===== src/rtl/debug_loader.sv =====
// UART-side program loader: 'l' + 16-bit word count + little-endian words -> instruction memory.
// Optional LOADER_CHECKSUM_EN adds a trailing XOR checksum byte after the data.
module debug_loader #(
    parameter int ADDR_W      = 10,
    parameter int MAX_WORDS   = 1024,
    parameter int TIMEOUT_CYC = 50000
) (
    input  logic              top_clk,
    input  logic              top_rst_n,
    input  logic              rx_done_tick,
    input  logic [7:0]        rx_bus,
    input  logic              tx_done_tick,
    output logic              tx_start,
    output logic [7:0]        tx_bus,
    output logic              mem_we,
    output logic [ADDR_W-1:0] mem_addr,
    output logic [31:0]       mem_wdata,
    output logic              cpu_hold,
    output logic              load_done
);

    localparam int TMO_W = $clog2(TIMEOUT_CYC + 1);
    localparam logic [TMO_W-1:0] TMO_LAST = TMO_W'(TIMEOUT_CYC - 1);
    localparam logic [16:0] MAX_N = 17'(MAX_WORDS);
    localparam logic [7:0] CMD_LOAD = 8'h6C;
    localparam logic [7:0] ST_OK    = 8'h4B;
    localparam logic [7:0] ST_ERR   = 8'h45;

    typedef enum logic [2:0] {
        IDLE,
        LEN_LO,
        LEN_HI,
        DATA,
`ifdef LOADER_CHECKSUM_EN
        CHK,
`endif
        ACK_SEND,
        ACK_WAIT
    } state_t;

    state_t             state_q, state_d;
    logic [15:0]        len_q, len_d;
    logic [15:0]        word_cnt_q, word_cnt_d;
    logic [1:0]         byte_idx_q, byte_idx_d;
    logic [23:0]        shift_q, shift_d;
    logic [7:0]         xor_q, xor_d;
    logic [TMO_W-1:0]   tmo_q, tmo_d;
    logic               mem_we_q, mem_we_d;
    logic [ADDR_W-1:0]  mem_addr_q, mem_addr_d;
    logic [31:0]        mem_wdata_q, mem_wdata_d;
    logic [7:0]         tx_bus_q, tx_bus_d;
    logic               cpu_hold_q, cpu_hold_d;
    logic               load_done_q, load_done_d;

    logic               timed_state;
    logic               expired;
    logic               ack_go;
    logic [7:0]         ack_status;
    logic [15:0]        len_new;

    always_ff @(posedge top_clk or negedge top_rst_n) begin
        if (!top_rst_n) begin
            state_q     <= IDLE;
            len_q       <= '0;
            word_cnt_q  <= '0;
            byte_idx_q  <= '0;
            shift_q     <= '0;
            xor_q       <= '0;
            tmo_q       <= '0;
            mem_we_q    <= 1'b0;
            mem_addr_q  <= '0;
            mem_wdata_q <= '0;
            tx_bus_q    <= '0;
            cpu_hold_q  <= 1'b0;
            load_done_q <= 1'b0;
        end else begin
            state_q     <= state_d;
            len_q       <= len_d;
            word_cnt_q  <= word_cnt_d;
            byte_idx_q  <= byte_idx_d;
            shift_q     <= shift_d;
            xor_q       <= xor_d;
            tmo_q       <= tmo_d;
            mem_we_q    <= mem_we_d;
            mem_addr_q  <= mem_addr_d;
            mem_wdata_q <= mem_wdata_d;
            tx_bus_q    <= tx_bus_d;
            cpu_hold_q  <= cpu_hold_d;
            load_done_q <= load_done_d;
        end
    end

    always_comb begin
        state_d     = state_q;
        len_d       = len_q;
        word_cnt_d  = word_cnt_q;
        byte_idx_d  = byte_idx_q;
        shift_d     = shift_q;
        xor_d       = xor_q;
        tmo_d       = tmo_q;
        mem_we_d    = 1'b0;
        mem_addr_d  = mem_addr_q;
        mem_wdata_d = mem_wdata_q;
        tx_bus_d    = tx_bus_q;
        cpu_hold_d  = cpu_hold_q;
        load_done_d = load_done_q;
        ack_go      = 1'b0;
        ack_status  = ST_OK;
        len_new     = {rx_bus, len_q[7:0]};

        // Address advances the cycle after the write strobe, so the strobe sees the old address.
        if (mem_we_q) begin
            mem_addr_d = mem_addr_q + 1'b1;
        end

        timed_state = (state_q == LEN_LO) || (state_q == LEN_HI) || (state_q == DATA)
`ifdef LOADER_CHECKSUM_EN
                      || (state_q == CHK)
`endif
                      ;
        // A byte arriving on the expiry cycle wins over the timeout.
        expired = timed_state && !rx_done_tick && (tmo_q == TMO_LAST);
        if (timed_state) begin
            tmo_d = rx_done_tick ? '0 : tmo_q + 1'b1;
        end

        case (state_q)
            IDLE: begin
                if (rx_done_tick && rx_bus == CMD_LOAD) begin
                    state_d     = LEN_LO;
                    cpu_hold_d  = 1'b1;
                    load_done_d = 1'b0;
                    mem_addr_d  = '0;
                    byte_idx_d  = '0;
                    word_cnt_d  = '0;
                    xor_d       = '0;
                    tmo_d       = '0;
                end
            end
            LEN_LO: begin
                if (rx_done_tick) begin
                    len_d[7:0] = rx_bus;
                    state_d    = LEN_HI;
                end
            end
            LEN_HI: begin
                if (rx_done_tick) begin
                    len_d = len_new;
                    if (len_new == 16'd0) begin
`ifdef LOADER_CHECKSUM_EN
                        state_d = CHK;
`else
                        ack_go     = 1'b1;
                        ack_status = ST_OK;
`endif
                    end else if ({1'b0, len_new} > MAX_N) begin
                        ack_go     = 1'b1;
                        ack_status = ST_ERR;
                    end else begin
                        state_d = DATA;
                    end
                end
            end
            DATA: begin
                if (rx_done_tick) begin
                    xor_d      = xor_q ^ rx_bus;
                    byte_idx_d = byte_idx_q + 1'b1;
                    shift_d    = {rx_bus, shift_q[23:8]};
                    if (byte_idx_q == 2'd3) begin
                        mem_wdata_d = {rx_bus, shift_q};
                        mem_we_d    = 1'b1;
                        word_cnt_d  = word_cnt_q + 1'b1;
                        if (word_cnt_q + 16'd1 == len_q) begin
`ifdef LOADER_CHECKSUM_EN
                            state_d = CHK;
`else
                            ack_go     = 1'b1;
                            ack_status = ST_OK;
`endif
                        end
                    end
                end
            end
`ifdef LOADER_CHECKSUM_EN
            CHK: begin
                if (rx_done_tick) begin
                    ack_go     = 1'b1;
                    ack_status = (rx_bus == xor_q) ? ST_OK : ST_ERR;
                end
            end
`endif
            ACK_SEND: begin
                state_d = ACK_WAIT;
            end
            ACK_WAIT: begin
                if (tx_done_tick) begin
                    cpu_hold_d  = 1'b0;
                    load_done_d = (tx_bus_q == ST_OK);
                    state_d     = IDLE;
                end
            end
            default: begin
                state_d = IDLE;
            end
        endcase

        if (expired) begin
            ack_go     = 1'b1;
            ack_status = ST_ERR;
        end
        // Status byte is loaded on entry so it is stable while tx_start is high.
        if (ack_go) begin
            state_d  = ACK_SEND;
            tx_bus_d = ack_status;
        end
    end

    assign tx_start  = (state_q == ACK_SEND);
    assign tx_bus    = tx_bus_q;
    assign mem_we    = mem_we_q;
    assign mem_addr  = mem_addr_q;
    assign mem_wdata = mem_wdata_q;
    assign cpu_hold  = cpu_hold_q;
    assign load_done = load_done_q;

endmodule


===== config.mk =====
export PLATFORM = asap7
export DESIGN_NAME = debug_loader
export DESIGN_NICKNAME = d
export VERILOG_FILES = /design/src/rtl/debug_loader.sv
export SDC_FILE = /design/constraint.sdc
export NUM_CORES = 1
export LEC_CHECK = 0
export CORE_ASPECT_RATIO = 1.2
export CORE_MARGIN = 2
export CORE_UTILIZATION = 45
export CORNER = WC
export DETAILED_ROUTE_END_ITERATION = 10
export DONT_BUFFER_PORTS = 1
export GPL_ROUTABILITY_DRIVEN = 0
export GPL_TIMING_DRIVEN = 0
export HOLD_SLACK_MARGIN = 12.0
export SLEW_MARGIN = 0
export SYNTH_ARGS = -nofsm -noshare
export SYNTH_HDL_FRONTEND = slang
export SYNTH_SLANG_ARGS = --single-unit

===== constraint.sdc =====
# times in ps, capacitances in fF
create_clock -name top_clk -period 550 [get_ports top_clk]
set_clock_uncertainty 15 [all_clocks]
set_input_delay 27.5 -clock top_clk [delete_from_list [all_inputs] [get_ports top_clk]]
set_output_delay 27.5 -clock top_clk [all_outputs]
set_load 0.5 [all_outputs]

==> results by group <==
Die
  • Die area: 348 µm²
  • Die width: 17.4 µm
  • Initial Utilization: 46.4%
  • Die H: about 20 µm
  • Core footprint: 208 µm²
  • Io pins: between 60 and 70
  • Row count: between 50 and 60

Layout
  • N_diodes: 0
  • Multi-input combinational cell area: 41.9 µm²
  • Layout fillers: 1116
  • Core Util, Final: 56.7%
  • Register area: 47.4 µm²
  • Layout overhead on the synthesized area: 22.1%
  • Final nets: 904
  • Post-Layout Inst Area: roughly 120 µm²
  • Post-route insts no fill: 1021
  • Proportion of layout cells with a drive suffix above 1: a little under a third

STA
  • Min Tclk post-route: 612 ps
  • Setup TNS: -282 ps
  • Fin. max-slew vios: 0
  • Final Setup Violations: 6
  • Final worst slack: -61.8 ps
  • Fmax: 1.63 GHz
  • Slew @ Worst Pin: 268 ps
  • Final Hold Slack: 20.7 ps
  • Worst slew margin: between 10% and 20%
  • RSZ-0062 raised after global routing: true
  • Final hold vios: 0
  • Fin crit share: 111%

Setup path
  • Critical setup path kind: register to register
  • Crit path launch type: register
  • Max stage delay on crit path: 96 ps
  • Slowest cell on crit path: DFFASRHQNx1
  • Arr. time, crit path: 687 ps
  • Worst setup EP type: register
  • RR Startpoint: word_cnt_q[3]
  • Crit path launch: word_cnt_q[3]
  • Req. time, crit path: 625 ps
  • CP max FO: 8
  • Critical path's most frequent cell: OR5x1
  • Cell chain of the critical path: OR5x1 -> BUFx6f -> BUFx3 -> OR2x2 -> AO32x1 -> OR5x1 -> OR5x1 -> AOI21x1 -> OA21x2

Detailed routing
  • Detailed-route DRC error count: 0
  • Drt total wl: around 2100 µm
  • Final ANT Viol Nets: 0
  • DR iter-0 viols: about 170
  • Vias per std cell: 6.68
  • Routed vias: about 6800
  • DR pass1 iterations: 4
  • Wire length per cell: 2.05 µm

Global routing
  • Total track usage: 7.30%
  • Vias in the first global route: 6223
  • First-pass GRT wire length: 3300 µm
  • Largest net degree at the start of global routing: 126
  • Remaining Overflow, GRT: 0

Status
  • Status: finished with violations
  • Failing checks: setup timing

Yosys
  • Seq/Total Area, Yosys: 49.1%
  • Synth Warn #: 1
  • Library cells used by synthesis: 35
  • Post-synthesis compound-gate area fraction: 17.7%
  • Combinational family with the most area after synthesis: simple AND/OR/NAND/NOR gates
  • Yosys top cell by area: DFFASRHQNx1
  • Synth async-reset ratio: between 90% and 100%
  • Most numerous cell in the Yosys netlist: DFFASRHQNx1
  • Most frequent cells after synthesis: DFFASRHQNx1, INVx1, NAND2x1
  • #FFs+latches synth: 125
  • Simple-Gate Fraction of Synth Area: 21.5%
  • Main flop type after synthesis: DFFASRHQNx1
  • Mapped cell area: 96.5 µm²
  • Area share of the largest cell type after synthesis: 49.1%
  • Adder-Cell Fraction of Synth Area: 0.136%
  • Post-synthesis xor/xnor area fraction: 4.02%
  • Syn Inst Count: ~660
  • Synth top area cells: DFFASRHQNx1, NAND2x1, OA21x2
  • Syn avg cell area: roughly 0.15 µm²

Pwr
  • LEAKAGE: 1150 nW
  • Maximum vdd drop: 0.00268 V
  • Pwr per Cell Area: 8110 nW/µm²
  • Total chip power: about 960 µW

Placed design
  • Setup slack at placement: -94.5 ps
  • Placed cells: 906
  • Placed instance area: 105 µm²
  • I/O Buffers: 0
  • DP HPWL: 1410 µm

Clocking
  • Skew-Pair Late Insertion Delay: 124 ps
  • Clk pin slew, worst setup/hold paths: 24 ps
  • CTS tree: built
  • CTS Buffer Depth: 2
  • H-tree levels: 4
  • Num CTS Buffers: 17
  • CTS Root Cell: BUFx4
  • Clock sink count: approximately 130

Hold path
  • Hold Startpoint: rx_done_tick
  • Hold Crit Class: primary input to register

Flow run
  • Max-cap violation count: 0
logic make-up after synthesis:
family          after synthesis
simple gates                227
compound gates              158
buf+inv                     127
flops                       125
xor+xnor                     24
other cells                   2
fa+ha+maj                     1
critical path: cells and delay by family, from the launching register on:
family,cells,cell delay (ps)
AOI/OAI and AO/OA,3,133
buffers and inverters,2,66
DFF,1,96
and+or+nand+nor,4,267
flip-flops by register name, indices dropped and copies added (netlist names):
signal	flops
mem_wdata	32
shift_q	24
len_q	16
tmo_q	16
word_cnt_q	16
mem_addr	10
state_q	3
tx_bus	3
byte_idx_q	2
cpu_hold	1
load_done	1
mem_we	1
final timing paths:
path	to	slack, ps	cells after the start
max	tx_bus[3]	-62	9
min	tmo_q[5]	21	6
max reg2reg	tx_bus[3]	-62	9
min reg2reg	tx_bus[2]	69	1
max in group asynchronous	shift_q[20]	407	5
min in group asynchronous	tmo_q[15]	22	5
cells in the final DEF (no fill, tap or decap), types with 23 or more instances in the layout:
cell         count
TIEHIx1        125
BUFx2          118
OA21x2          44
AND2x2          23
AO21x1          48
OR3x1           28
AOI21x1         26
INVx1           76
NAND2x1         53
NOR2x1          34
DFFASRHQNx1    125
AND3x1          39
power by group:
group | internal, mW | switching, mW | leakage (nW) | total (mW)
Clock | 0.130 | 0.0986 | 104 | 0.229
Combinational | 0.199 | 0.167 | 763 | 0.366
Sequential | 0.302 | 0.0592 | 282 | 0.361
Total | 0.630 | 0.325 | 1150 | 0.956
per-layer routing:
layer	GRT usage (%)	share of wire, %	routed length [µm]
M7	0	0	0
M6	0	0	0
M5	1.83	2.6	54
M4	2.07	6.7	140
M3	15.9	54	1130
M2	15.5	37	767
area by class of cell:
cell class                      count  area share [%]
Clock buffer                       21            3.44
Buffer                             44            3.09
Timing Repair Buffer               87            5.58
Tie cell                          128            4.75
Tap cell                          116            2.87
Sequential cell                   125            40.2
Clock inverter                     11            1.53
Inverter                           79            2.97
Multi-Input combinational cell    410            35.6
repair_timing:
| action | in CTS | in global routing |
|---|---|---|
| hold buffers | 60 | 1 |
| endpoints found under the setup margin | 28 | 12 |
| hold endpoints to repair | 175 | 1 |
| pin swaps | 11 | 12 |
| setup buffers | 11 | 15 |
No activity file was read; power rests on OpenSTA's default activity.
